`src/rtl/abs_share_arbiter.sv`:
```
// Round-robin arbiter that shares one external combinational abs/negate datapath
// between NREQ requesters, with a single registered result stage.
module abs_share_arbiter #(
  parameter int NREQ  = 4,
  parameter int WIDTH = 32,
  parameter int IDW   = 2
) (
  input  logic                  clk,
  input  logic                  reset,
  input  logic [NREQ-1:0]       req_valid,
  output logic [NREQ-1:0]       req_ready,
  input  logic [NREQ-1:0]       req_op,
  input  logic [NREQ*WIDTH-1:0] req_data,
  output logic [WIDTH-1:0]      dp_in,
  input  logic [WIDTH-1:0]      dp_abs,
  input  logic [WIDTH-1:0]      dp_neg,
  input  logic                  dp_sign,
  output logic                  rsp_valid,
  input  logic                  rsp_ready,
  output logic [WIDTH-1:0]      rsp_data,
  output logic                  rsp_sign,
  output logic                  rsp_ovf,
  output logic [IDW-1:0]        rsp_id,
  output logic                  dbg_state,
  output logic [IDW-1:0]        dbg_rr_ptr
);

  // Handshake: a transfer happens on a rising edge where valid and ready are
  // both high; valid never waits on ready, ready may depend on valid.

  typedef enum logic {IDLE = 1'b0, FULL = 1'b1} state_t;

  localparam logic [WIDTH-1:0] MOST_NEG = {1'b1, {(WIDTH-1){1'b0}}};

  state_t         state;
  logic [IDW-1:0] rr_ptr;
  logic [IDW-1:0] grant_idx;
  logic [IDW-1:0] next_ptr;
  logic [IDW:0]   cand;
  logic           grant_found;
  logic           can_accept;
  logic           accept;

  // First valid requester at or above rr_ptr, wrapping modulo NREQ.
  always_comb begin
    grant_found = 1'b0;
    grant_idx   = '0;
    cand        = '0;
    for (int k = 0; k < NREQ; k++) begin
      cand = {1'b0, rr_ptr} + (IDW+1)'(k);
      if (cand >= (IDW+1)'(NREQ)) cand = cand - (IDW+1)'(NREQ);
      if (!grant_found && req_valid[cand[IDW-1:0]]) begin
        grant_found = 1'b1;
        grant_idx   = cand[IDW-1:0];
      end
    end
  end

  assign can_accept = (state == IDLE) || ((state == FULL) && rsp_ready);
  assign accept     = grant_found && can_accept && !reset;
  assign next_ptr   = (grant_idx == IDW'(NREQ-1)) ? '0 : grant_idx + 1'b1;
  assign dp_in      = accept ? req_data[grant_idx*WIDTH +: WIDTH] : '0;
  assign dbg_state  = (state == FULL);
  assign dbg_rr_ptr = rr_ptr;

  always_comb begin
    req_ready = '0;
    if (accept) req_ready[grant_idx] = 1'b1;
  end

  // A consume and a new accept on the same edge overwrite the result register
  // directly, so back-to-back results never see a bubble.
  always_ff @(posedge clk) begin
    if (reset) begin
      state     <= IDLE;
      rr_ptr    <= '0;
      rsp_valid <= 1'b0;
      rsp_data  <= '0;
      rsp_sign  <= 1'b0;
      rsp_ovf   <= 1'b0;
      rsp_id    <= '0;
    end else if (accept) begin
      state     <= FULL;
      rsp_valid <= 1'b1;
      rsp_data  <= req_op[grant_idx] ? dp_neg : dp_abs;
      rsp_sign  <= dp_sign;
      rsp_ovf   <= (dp_in == MOST_NEG);
      rsp_id    <= grant_idx;
      rr_ptr    <= next_ptr;
    end else if ((state == FULL) && rsp_ready) begin
      state     <= IDLE;
      rsp_valid <= 1'b0;
    end
  end

endmodule

```
`config.mk`:
```
export PLATFORM = ihp-sg13g2
export DESIGN_NAME = abs_share_arbiter
export DESIGN_NICKNAME = d
export VERILOG_FILES = /design/src/rtl/abs_share_arbiter.sv
export SDC_FILE = /design/constraint.sdc
export NUM_CORES = 1
export LEC_CHECK = 0
export ABC_AREA = 1
export ABC_CLOCK_PERIOD_IN_PS = 3600
export CELL_PAD_IN_SITES_DETAIL_PLACEMENT = 1
export CELL_PAD_IN_SITES_GLOBAL_PLACEMENT = 1
export CORE_ASPECT_RATIO = 0.9
export CORE_MARGIN = 20
export CORE_UTILIZATION = 49
export DETAILED_ROUTE_END_ITERATION = 10
export DONT_BUFFER_PORTS = 1
export MAX_ROUTING_LAYER = Metal4
export PLACE_DENSITY_LB_ADDON = 0.1
export SETUP_SLACK_MARGIN = 0.05
export SYNTH_ARGS = -nofsm -noshare
export SYNTH_HDL_FRONTEND = slang
export SYNTH_SLANG_ARGS = --single-unit
```
`constraint.sdc`:
```
create_clock -name clk -period 3.6 [get_ports clk]
set_input_delay 0.18 -clock clk [delete_from_list [all_inputs] [get_ports clk]]
set_output_delay 0.18 -clock clk [all_outputs]
set_load 0.005 [all_outputs]
```
-- Yosys cells after proc, flatten, opt, wreduce, memory -nomap -nowiden
Index checks and enable logic that the tools add are counted.
- register bits after elaboration: 39
- input port bits: 204
- logic and storage cells: 71
- add/sub/neg operators: 8
- $lt $le $gt $ge: 10
- equality and inequality tests: 2
- shifts and indexed selects: 1
- mux-type cells: 30
- bitwise logic cells: 1
- reductions and logical operators: 13
- operator list (kind ; count):
    $shiftx 128x8->32 ; 1
    $mux 32 ; 2
    $eq 32x32->1 const B ; 1
    $mux 2 ; 9
    $lt 2x3->1 const B ; 5
    $mux 1 ; 12
    $bmux 1 s2 ; 5
    $ge 3x3->1 const B ; 3
    $sub 2x1->2 const B ; 4
    $logic_and 1x1->1 ; 7
    $add 2x2->3 const B ; 2
    $logic_not 1->1 ; 4
    $mux 4 ; 1
    $add 2x1->3 const B ; 1
    $ge 2x3->1 const B ; 1
    $add 2x1->2 const B ; 1
    $demux 1 s2 ; 1
    $eq 2x2->1 const B ; 1
    $ge 2x1->1 const B ; 1
    $reduce_bool 2->1 ; 1
    $logic_or 1x1->1 ; 1
    $not 1->1 ; 1

-- Depth between registers and ports, before layout
Gate-level depths: netlist of the first run.
- depth in word-level cells: 19
- gate-level depth with buffers: 22
- mapped depth without buffers: 20

-- Worst setup path before layout of the first run
No wires, ideal clock.
- path type: reg-to-reg
- start: reg rr_ptr[0] (netlist: dbg_rr_ptr[0])
- end: reg rsp_ovf
- library setup time: 0.124 ns
- arrival time: 1.568 ns
- required time: 3.476 ns
- setup slack: 1.908 ns
- cell stages (with the launch flop): 21
- path buffers: 4
- period minus slack after synthesis: 1.692 ns
- cells stage by stage: dfrbpq_1 buf_16 buf_16 xor2_1 nor2_1 nor2_2 nand3_1 nor2b_1 buf_8 nand2_2 buf_8 nor2b_1 nor2_2 nand2_2 nor2_2 nand2_2 nor2_2 nand2_2 nor2_2 nand2_2 a21oi_2
- longest elaborated chain between the ends: 18
- RTL lines (element ; RTL line ; source):
    from (decl) ; 36 ; logic [IDW-1:0] rr_ptr;
    from (signal assigned) ; 89 ; rr_ptr <= next_ptr;
    branches (longest 18 deep; another with $add 2x1->3) ; -- ;
    to (signal assigned) ; 87 ; rsp_ovf <= (dp_in == MOST_NEG);
    to (decl) ; 22 ; output logic rsp_ovf,
Parallel ways; which one is timed is not known. The select of a mux whose other input is x is not followed.
A chain may end at the register's enable or synchronous reset.

-- Final worst setup path of the first run
Same ends and word-level chain as after synthesis.

==> summary.md, run 1 <==
| Metric | Value |
|---|---|
| CP Data Required Time | `3.70 ns` |
| Mapped cell area | `7600 sq um` |
| Hold_sp | `reset` |
| Final Cycle Share | `79.0%` |
| F_max | `352 MHz` |
| Worst clock skew | `0.00404 ns` |
| Full die area | `27,100 sq um` |
| Grt ovf | `0` |
| CP dominant cell by count | `buf_1` |
| Clk sinks | `39` |
| Synth area leader | `dfrbpq_1` |
| Crit path DAT | `2.94 ns` |
| Reg clk slew, reported paths | `0.04 ns` |
| Pins Over Slew Limit | `0` |
| Measured slew at the worst slew-check pin | `0.339 ns` |
| Hpwl dp | `20,200 um` |
| Ant. Diodes | `0` |
| Endpoints failing setup | `0` |
| Share of cells above drive strength 1 | `11.5%` |
| Core area | `14,900 sq um` |
| Crit path max-delay cell type | `nand3_1` |
| Post-route ant nets | `0` |
| Post-synth top area share | `25.1%` |
| Top cells by area, synth | `dfrbpq_1 25%, nand2_1 14%, nor2b_1 11%` |
| PostCTS Resize Cnt | `0` |
| Final Critical Period | `2.84 ns` |
| Worst-path cell chain | `buf_1, inv_8, buf_1, nand2_1, nand2_1, nor2_2, o21ai_1, nand3_1, nand2_2, buf_1, buf_1, buf_1, buf_1, nor2b_1, nor2_1, nand2_1, nand2_1, nand2_1, nor2_2, nand2_2, nor2_2, nand2_2, a21oi_2` |
| Row count | `30` |
| Place WS | `0.781 ns` |
| Post-CTS setup buffer count | `0` |
| Global-route wire length before repair | `32,500 um` |
| DRC Markers | `0` |
| IO buf count | `0` |
| H-tree Lvls | `3` |
| Seq/Total Area, Yosys | `25.1%` |
| Via count | `4,168` |
| Crit path largest cell delay | `0.28 ns` |
| GRT Metal3 Usage | `16.7%` |
| Root Driver | `buf_4` |
| Worst Hold Depth | `1` |
| Worst skew pair latency | `0.22 ns` |
| Worst R2R Path Depth | `23` |
| Die Span X | `171 um` |
| Placed cell count | `720` |
| Grt Metal2 use | `28.8%` |
| Commonest non-fill, non-tap cell in the layout | `nand2_1` |
| Number of I/O pins | `280` |
| Vias in the first global route | `4,330` |
| Final hold violations | `0` |
| Layout area overhead | `1.36%` |
| GRT Max-Usage Layer | `Metal2` |
| Number of antenna violations at the first check in global routing | `0` |
| Gpl congestion | `0.697` |
| Max Root-Sink Buffers | `2` |
| DR vias/cell | `5.69` |
| Setup WS post-layout | `0.755 ns` |
| N_taps | `0` |
| Worst hold path class | `in2reg` |
| Setup TNS | `0 ns` |
| Max-fanout violation count | `0` |
| RSZ-0062 raised after global routing | `no` |
| DIE HEIGHT | `158 um` |
| Finished Layout Cells | `732` |
| #FFs+latches synth | `39` |
| Mapped Cells | `676` |
| Final net count | `937` |
| Worst r2r src | `dbg_rr_ptr[0]` |
| Cts bufs inserted | `9` |
| Critical path type | `reg2reg` |
| First-pass DRT Iterations | `4` |
| Status | `complete, no violations` |
| CTS tree | `done` |
| Synth cell types | `26` |
| Wire per inst | `31.3 um` |
| CTS Hold Bufs | `0` |
| Mapped Avg Cell Area | `11.2 sq um` |
| Warnings from Yosys | `1` |
| Startpoint Class | `flip-flop` |
| Initial Util | `51.2%` |
| Max transition margin | `86.5%` |
| Largest net degree at the start of global routing | `39` |
| Total GRT Usage | `15.3%` |
| MaxCap Viol Count | `0` |
| CP Capture Type | `flip-flop` |
| GR Layer Usage Metal4 | `0%` |
| CP Launch Point | `dbg_rr_ptr[0]` |
| Maximum fanout along the worst path | `8` |
| Commonest cells after routing, fill and taps aside | `146 x nand2_1, 89 x nor2b_1, 65 x nand2b_1, 62 x inv_1, 48 x nor2_1` |
| Filler instances | `1,203` |
| Initial DRC count | `184` |
| Wirelength, routed | `22,900 um` |
-- cells by family (layout without fill, tap and decap cells) --
logic type / after synthesis / after routing / synth area share (%)
buffers and inverters: 106 / 124 / 14.0
XOR/XNOR: 2 / 2 / 0.382
other: 1 / 39 / 0.0955
AND/OR/NAND/NOR: 475 / 475 / 53.9
flip-flops: 39 / 39 / 25.1
AO/OA/AOI/OAI: 53 / 53 / 6.54
-- layer usage --
layer	routed length (um)	up-vias
Metal1	-	2163
Metal2	12500	1944
Metal3	10000	61
Metal4	378	0
Metal5	0	-
-- stage by stage --
stage / hold slack (ns) / area, sq um / util [%]
3_5_place_dp: 0.254 / 7540 / 50.7
5_1_grt: -0.00183 / 7710 / 51.9
2_1_floorplan: 0.280 / 7880 / -
4_1_cts: 0.0112 / 7670 / 51.6
6_report: 0.0143 / 7710 / 51.9
3_3_place_gp: 0.247 / 7540 / 50.7
-- sequential cells by signal (all words and copies together), names as in the netlist --
name / count
dbg_rr_ptr: 2
rsp_sign: 1
rsp_data: 32
dbg_state: 1
rsp_id: 2
rsp_ovf: 1
-- Yosys cell counts --
library cell,n
tiehi,1
nand2_1,146
nand3_1,39
nand2b_1,65
nand2_2,19
buf_16,2
a21oi_2,3
inv_1,61
nor2_2,37
nor2b_1,89
nor2b_2,10
nand4_1,1
o21ai_1,5
inv_2,2
inv_8,1
buf_1,14
nor2_1,48
nor3_1,21
inv_4,1
xor2_1,1
buf_4,1
buf_2,6
buf_8,18
a21oi_1,45
xnor2_1,1
dfrbpq_1,39
-- critical path: cells and delay by family (launching register included) --
kind | cells | cell delay (ns)
buffers and inverters | 7 | 1.10
AO/OA/AOI/OAI | 2 | 0.21
AND/OR/NAND/NOR | 14 | 1.16
flip-flops | 1 | 0.24
-- final cells by class --
class	instances	area, sq um	share of cell area (%)
Clock buffer	9	131	1.70
Clock inverter	1	5.44	0.0706
Inverter	65	376	4.87
Multi-Input combinational cell	530	4620	60.0
Sequential cell	39	1910	24.8
Tie cell	39	283	3.67
Timing Repair Buffer	49	377	4.90
-- worst paths after layout --
check	endpoint	slack, ns
max	rsp_ovf	0.76
min	rsp_data[30]	0.01
max reg2reg	rsp_ovf	0.76
min reg2reg	rsp_data[24]	0.32
Power of run 1 is left out: the tool's default activity adds up to more than one toggle a clock period on the data nets, which glitch-free logic cannot reach.
==> inputs of run 2 (changes only) <==
- ABC_AREA: 1 -> 0
- ABC_CLOCK_PERIOD_IN_PS: 3600 -> 2620
- CORE_UTILIZATION: 49 -> 47
- clock period: 3.6 -> 2.62 ns (I/O delays scaled with it)
==> summary.md, run 2 <==
| Metric | Value |
|---|---|
| Status | `complete, no violations` |
| DR WL Metal4 | `161 um (-57%)` |
| DRC Markers | `0 (unchanged)` |
| Gpl congestion | `0.860 (+23%)` |
| Cell Int Power | `1.28 mW` |
| Combinational fraction of design power | `30.5%` |
| Layout area overhead | `7.43%` |
| Ys flop type | `dfrbpq_1` |
| Max Root-Sink Buffers | `2 (unchanged)` |
| CP dominant cell by count | `buf_2` |
| Row count | `27 (-10%)` |
| Final Cycle Share | `80.8% (+1.8 points)` |
| Post-CTS setup buffer count | `0 (unchanged)` |
| RSZ-0062 raised after global routing | `no` |
| Commonest cells after routing, fill and taps aside | `73 x nor2_1, 39 x dfrbpq_1, 39 x tiehi, 35 x nor3_1, 33 x mux4_1` |
| Pins Over Slew Limit | `0 (unchanged)` |
| N_taps | `0 (unchanged)` |
| Number of antenna violations at the first check in global routing | `0 (unchanged)` |
| Critical path type | `reg2reg` |
| Global-route wire length before repair | `24,400 um (-25%)` |
| Synth area leader | `dfrbpq_1` |
| Seq/Total Area, Yosys | `33.1% (+8.0 points)` |
| Wirelength, routed | `17,600 um (-23%)` |
| Vias in the first global route | `2,851 (-34%)` |
| Worst skew pair latency | `0.22 ns (about the same)` |
| Initial DRC count | `117 (-36%)` |
| P_leak | `350 nW` |
| CP Capture Type | `flip-flop` |
| Mapped Avg Cell Area | `17.6 sq um (+56%)` |
| Final Critical Period | `2.12 ns (-0.728 ns)` |
| Metal2 wire length | `9730 um (-22%)` |
| Synth cell types | `32 (+23%)` |
| Wire per inst | `45.5 um (+46%)` |
| Worst-path cell chain | `nand2b_1, nand3_1, a21oi_2, buf_2, buf_8, buf_4, buf_2, mux4_1, and2_1, nand4_1, or3_1, o21ai_1` |
| Clock power frac | `15.6%` |
| Final net count | `591 (-37%)` |
| Via count | `2,512 (-40%)` |
| Endpoints failing setup | `0 (unchanged)` |
| Max transition margin | `86.5% (about the same)` |
| #FFs+latches synth | `39 (unchanged)` |
| DIE HEIGHT | `145 um (-8.3%)` |
| Final hold violations | `0 (unchanged)` |
| Commonest non-fill, non-tap cell in the layout | `nor2_1` |
| Grt ovf | `0 (unchanged)` |
| Max FFs per register | `32 (unchanged)` |
| Placed cell count | `368 (-49%)` |
| Crit path max-delay cell type | `dfrbpq_1` |
| Final Core Density | `52.2% (+0.38 points)` |
| Worst clock skew | `0.00284 ns (-0.00120 ns)` |
| Ant. Diodes | `0 (unchanged)` |
| Warnings from Yosys | `1 (unchanged)` |
| Reg clk slew, reported paths | `0.04 ns (about the same)` |
| Initial Util | `48.6% (-2.5 points)` |
| Largest net degree at the start of global routing | `27 (-31%)` |
| Total GRT Usage | `13.9% (-1.4 points)` |
| Top reg by flops | `rsp_data` |
| Share of cells above drive strength 1 | `5.96% (-5.5 points)` |
| Number of I/O pins | `280 (unchanged)` |
| DR vias/cell | `6.51 (+14%)` |
| Measured slew at the worst slew-check pin | `0.339 ns (+0.000336 ns)` |
| Switching Share | `22.9%` |
| Hpwl dp | `15,200 um (-25%)` |
| Top cells by area, synth | `dfrbpq_1 33%, mux4_1 22%, mux2_1 10%` |
| Startpoint Class | `flip-flop` |
| Post-synth top cells | `73 x nor2_1, 39 x dfrbpq_1, 35 x nor3_1` |
| Finished Layout Cells | `386 (-47%)` |
| First-pass DRT Iterations | `4 (unchanged)` |
| Crit path largest cell delay | `0.25 ns (-0.03 ns)` |
| CP Data Required Time | `2.72 ns (-0.98 ns)` |
| Place WS | `0.504 ns (-0.277 ns)` |
| Worst hold path class | `in2reg` |
| Post-synth top area share | `33.1% (+8.0 points)` |
| Root Driver | `buf_4` |
| Filler instances | `797 (-34%)` |
| Max VDD drop | `3.45 mV` |
| Seq pwr share | `53.9%` |
| Setup TNS | `0 ns (unchanged)` |
| Switching power | `0.380 mW` |
| Cell with the most instances after synthesis | `nor2_1` |
| Clk sinks | `39 (unchanged)` |
| Cts bufs inserted | `9 (unchanged)` |
| Core area | `11,900 sq um (-20%)` |
| F_max | `472 MHz (+34%)` |
| PostCTS Resize Cnt | `0 (unchanged)` |
| IO buf count | `0 (unchanged)` |
| Setup WS post-layout | `0.503 ns (-0.252 ns)` |
| H-tree Lvls | `3 (unchanged)` |
| Metal3 routed WL | `7660 um (-23%)` |
| Mapped Cells | `328 (-51%)` |
| MaxCap Viol Count | `0 (unchanged)` |
| Die Span X | `157 um (-8.5%)` |
| CTS tree | `done` |
| Post-route ant nets | `0 (unchanged)` |
| Max-fanout violation count | `0 (unchanged)` |
| Pwr Density | `269 nW/um^2` |
| Mapped cell area | `5760 sq um (-24%)` |
| Crit path DAT | `2.22 ns (-0.72 ns)` |
| Full die area | `22,700 sq um (-16%)` |
| Maximum fanout along the worst path | `8 (unchanged)` |
==> run 2: worst paths after layout <==
check	start	to	slack (ns)	cells after the start
hold reg to reg	rsp_data[4]	rsp_data[4]	0.33	2
setup reg to reg	dbg_rr_ptr[0]	rsp_ovf	0.50	12
hold / removal	reset	rsp_sign	0.06	2
setup / recovery	dbg_rr_ptr[0]	rsp_ovf	0.50	12
==> run 2: logic make-up (layout without fill, tap and decap cells) <==
family | Yosys count | count (layout) | synth area share (%)
muxes | 65 | 65 | 31.9
buffers and inverters | 40 | 60 | 7.21
and+or+nand+nor | 172 | 172 | 25.5
AOI/OAI and AO/OA | 10 | 10 | 1.92
xor gates and xnor gates | 1 | 1 | 0.252
DFF | 39 | 39 | 33.1
other | 1 | 39 | 0.126
==> run 2: per-layer routing <==
layer | global-route usage [%] | vias up | part of all wire [%]
Metal5 | - | - | 0
Metal4 | 0.138 | 0 | 0.92
Metal3 | 15.8 | 30 | 44
Metal2 | 25.4 | 1179 | 55
Metal1 | - | 1303 | -
==> run 2: metrics by stage <==
stage | hold slack (ns) | cell area [sq um] | total power, mW
finish | 0.0578 | 6190 | 1.66
global route | 0.0490 | 6190 | 1.74
CTS | 0.0438 | 6160 | 1.68
detailed placement | 0.236 | 5960 | 1.40
global placement | 0.225 | 5960 | 1.40
floorplan | 0.227 | 6040 | 1.34
==> run 2: cell type report <==
type	count	area (sq um)	area share, %
Multi-Input combinational cell	248	3430	55.4
Clock inverter	1	5.44	0.0879
Sequential cell	39	1910	30.9
Clock buffer	9	131	2.11
Inverter	11	59.9	0.967
Tie cell	39	283	4.57
Timing Repair Buffer	39	372	6.01
==> run 2: power groups by stage <==
stage | Combinational [mW] | Clock [mW] | Sequential [mW]
final | 0.507 | 0.259 | 0.896
after global routing | 0.547 | 0.291 | 0.901
after CTS | 0.507 | 0.270 | 0.898
after detailed placement | 0.496 | 0 | 0.908
after global placement | 0.490 | 0 | 0.907
after floorplan | 0.446 | 0 | 0.890
==> run 2: critical path: cells and delay by family, from the launching register on <==
kind | cells | cell delay (ns)
multiplexers | 1 | 0.20
AO/OA/AOI/OAI | 2 | 0.22
AND/OR/NAND/NOR | 5 | 0.59
flip-flops | 1 | 0.25
buffers and inverters | 4 | 0.72
==> run 2: repair_timing <==
| action | CTS | global route |
|---|---|---|
| hold buffers | 4 | 0 |
| endpoints found under the hold margin | 6 | 0 |
| setup endpoints to repair | 0 | 0 |
Power figures use the tool's default switching activity.
==> inputs of run 3 (changes only) <==
- ABC_CLOCK_PERIOD_IN_PS: 2620 -> 2200
- clock period: 2.62 -> 2.2 ns (I/O delays scaled with it)
==> summary.md, run 3 (synthesis results as in run 2) <==
| Metric | Value |
|---|---|
| Max-fanout violation count | `0 (unchanged)` |
| Crit path largest cell delay | `0.32 ns (+0.07 ns)` |
| Endpoints failing setup | `0 (unchanged)` |
| Finished Layout Cells | `390 (+1.0%)` |
| Final Critical Period | `1.97 ns (-0.147 ns)` |
| Pins Over Slew Limit | `0 (unchanged)` |
| Core area | `11,900 sq um (unchanged)` |
| Full die area | `22,700 sq um (unchanged)` |
| Worst clock skew | `0.00371 ns (+0.000867 ns)` |
| Worst hold path class | `in2reg` |
| Commonest cells after routing, fill and taps aside | `73 x nor2_1, 39 x dfrbpq_1, 39 x tiehi, 35 x nor3_1, 33 x mux4_1` |
| Final hold violations | `0 (unchanged)` |
| Initial Util | `48.6% (unchanged)` |
| Die Span X | `157 um (unchanged)` |
| F_max | `508 MHz (+7.5%)` |
| Setup TNS | `0 ns (unchanged)` |
| Hpwl dp | `15,100 um (-0.76%)` |
| Post-CTS setup buffer count | `0 (unchanged)` |
| Worst skew pair latency | `0.23 ns (about the same)` |
| Reg clk slew, reported paths | `0.04 ns (about the same)` |
| GRT Metal3 Usage | `15.8% (unchanged)` |
| DIE HEIGHT | `145 um (unchanged)` |
| Top reg by flops | `rsp_data` |
| Post-route ant nets | `0 (unchanged)` |
| Layout area overhead | `7.43% (unchanged)` |
| Crit path DAT | `2.07 ns (-0.15 ns)` |
| CP Capture Type | `flip-flop` |
| H-tree Lvls | `3 (unchanged)` |
| Number of I/O pins | `280 (unchanged)` |
| Max Root-Sink Buffers | `2 (unchanged)` |
| CP Data Required Time | `2.30 ns (-0.42 ns)` |
| Via count | `2,573 (+2.4%)` |
| P_leak | `345 nW (-1.3%)` |
| Row count | `27 (unchanged)` |
| Measured slew at the worst slew-check pin | `0.376 ns (+0.0375 ns)` |
| Grt Metal2 use | `24.4% (-1.0 points)` |
| Commonest non-fill, non-tap cell in the layout | `nor2_1` |
| WHS | `0.0217 ns (-0.0361 ns)` |
| Filler instances | `801 (+0.50%)` |
| Final Cycle Share | `89.5% (+8.7 points)` |
| CTS tree | `done` |
| Maximum fanout along the worst path | `7 (-1)` |
| First-pass DRT Iterations | `4 (unchanged)` |
| GRT Max-Usage Layer | `Metal2` |
| Metal2 wire length | `9300 um (-4.4%)` |
| DR vias/cell | `6.60 (+1.4%)` |
| Gpl congestion | `0.853 (-0.71%)` |
| Metal3 routed WL | `7820 um (+2.0%)` |
| Largest net degree at the start of global routing | `37 (+37%)` |
| Pwr Density | `320 nW/um^2 (+19%)` |
| DR WL Metal4 | `187 um (+16%)` |
| MaxCap Viol Count | `0 (unchanged)` |
| Cell family with most CP delay | `simple AND/OR/NAND/NOR gates` |
| Placed cell count | `372 (+1.1%)` |
| Startpoint Class | `flip-flop` |
| Root Driver | `buf_4` |
| Grt ovf | `0 (unchanged)` |
| Max transition margin | `85.0% (-1.5 points)` |
| Wire per inst | `44.4 um (-2.4%)` |
| RSZ-0062 raised after global routing | `no` |
| N_taps | `0 (unchanged)` |
| Initial DRC count | `146 (+25%)` |
| Wirelength, routed | `17,300 um (-1.4%)` |
| Vias in the first global route | `2,805 (-1.6%)` |
| Total GRT Usage | `13.6% (-0.35 points)` |
| CP bufs+invs | `2 (-2)` |
| Setup WS post-layout | `0.230 ns (-0.273 ns)` |
| Max FFs per register | `32 (unchanged)` |
| Share of cells above drive strength 1 | `6.41% (+0.45 points)` |
| Place WS | `0.170 ns (-0.334 ns)` |
| Number of antenna violations at the first check in global routing | `0 (unchanged)` |
| Cts bufs inserted | `9 (unchanged)` |
| Critical path type | `reg2reg` |
| Ant. Diodes | `0 (unchanged)` |
| Status | `complete, no violations` |
| Crit path max-delay cell type | `mux4_1` |
| Final net count | `595 (+0.68%)` |
| Clk sinks | `39 (unchanged)` |
| Max VDD drop | `3.60 mV (+4.2%)` |
| GR Layer Usage Metal4 | `0.0198% (-0.12 points)` |
| DRC Markers | `0 (unchanged)` |
| IO buf count | `0 (unchanged)` |
| Worst-path cell chain | `nand2b_1, nand3_1, a21oi_2, buf_2, buf_1, mux4_1, nor4_2, and4_1, nand4_1, o21ai_1` |
| Global-route wire length before repair | `23,900 um (-1.7%)` |
[run 3: timing repair]
item | CTS | global route
hold buffers | 2 | 0
endpoints found under the hold margin | 37 | 0
endpoints found under the setup margin | 0 | 6
resized for setup | 0 | 2
[run 3: worst paths after layout]
check	depth (start not counted)	slack, ns	to	start
worst max-delay path	10	0.23	rsp_ovf	dbg_rr_ptr[0]
worst min-delay path	2	0.02	rsp_sign	reset
worst max register to register	10	0.23	rsp_ovf	dbg_rr_ptr[0]
worst min register to register	2	0.33	rsp_data[19]	rsp_data[19]
[run 3: metrics by stage]
step                      area [sq um]  util [%]  total power [mW]
after floorplan                   6040         -              1.59
after global placement            5980      50.4              1.66
after detailed placement          5980      50.4              1.67
after CTS                         6150      51.8              1.99
after global routing              6190      52.2              2.07
final                             6190      52.2              1.98
[run 3: layer usage]
metal / part of all wire (%) / vias up
Metal1: - / 1310
Metal2: 54 / 1237
Metal3: 45 / 26
Metal4: 1.1 / 0
Metal5: 0 / -
[run 3: final cells by class]
cell class | count | area (sq um) | area share [%]
Clock buffer | 9 | 131 | 2.11
Clock inverter | 1 | 5.44 | 0.0879
Inverter | 11 | 59.9 | 0.967
Multi-Input combinational cell | 248 | 3430 | 55.4
Sequential cell | 39 | 1910 | 30.9
Tie cell | 39 | 283 | 4.57
Timing Repair Buffer | 43 | 372 | 6.01
[run 3: where the power goes]
group	switching (mW)	internal, mW	total (mW)
combinational	0.260	0.345	0.605
clock	0.161	0.151	0.313
sequential	0.0358	1.03	1.07
total	0.457	1.53	1.98
[run 3: worst reg2reg max path, stage delays in order (launching register included)]
cell and delay (ns):
dfrbpq_1 0.25, nand2b_1 0.10, nand3_1 0.10, a21oi_2 0.10
buf_2 0.17, buf_1 0.26, mux4_1 0.32, nor4_2 0.13
and4_1 0.20, nand4_1 0.12, o21ai_1 0.10
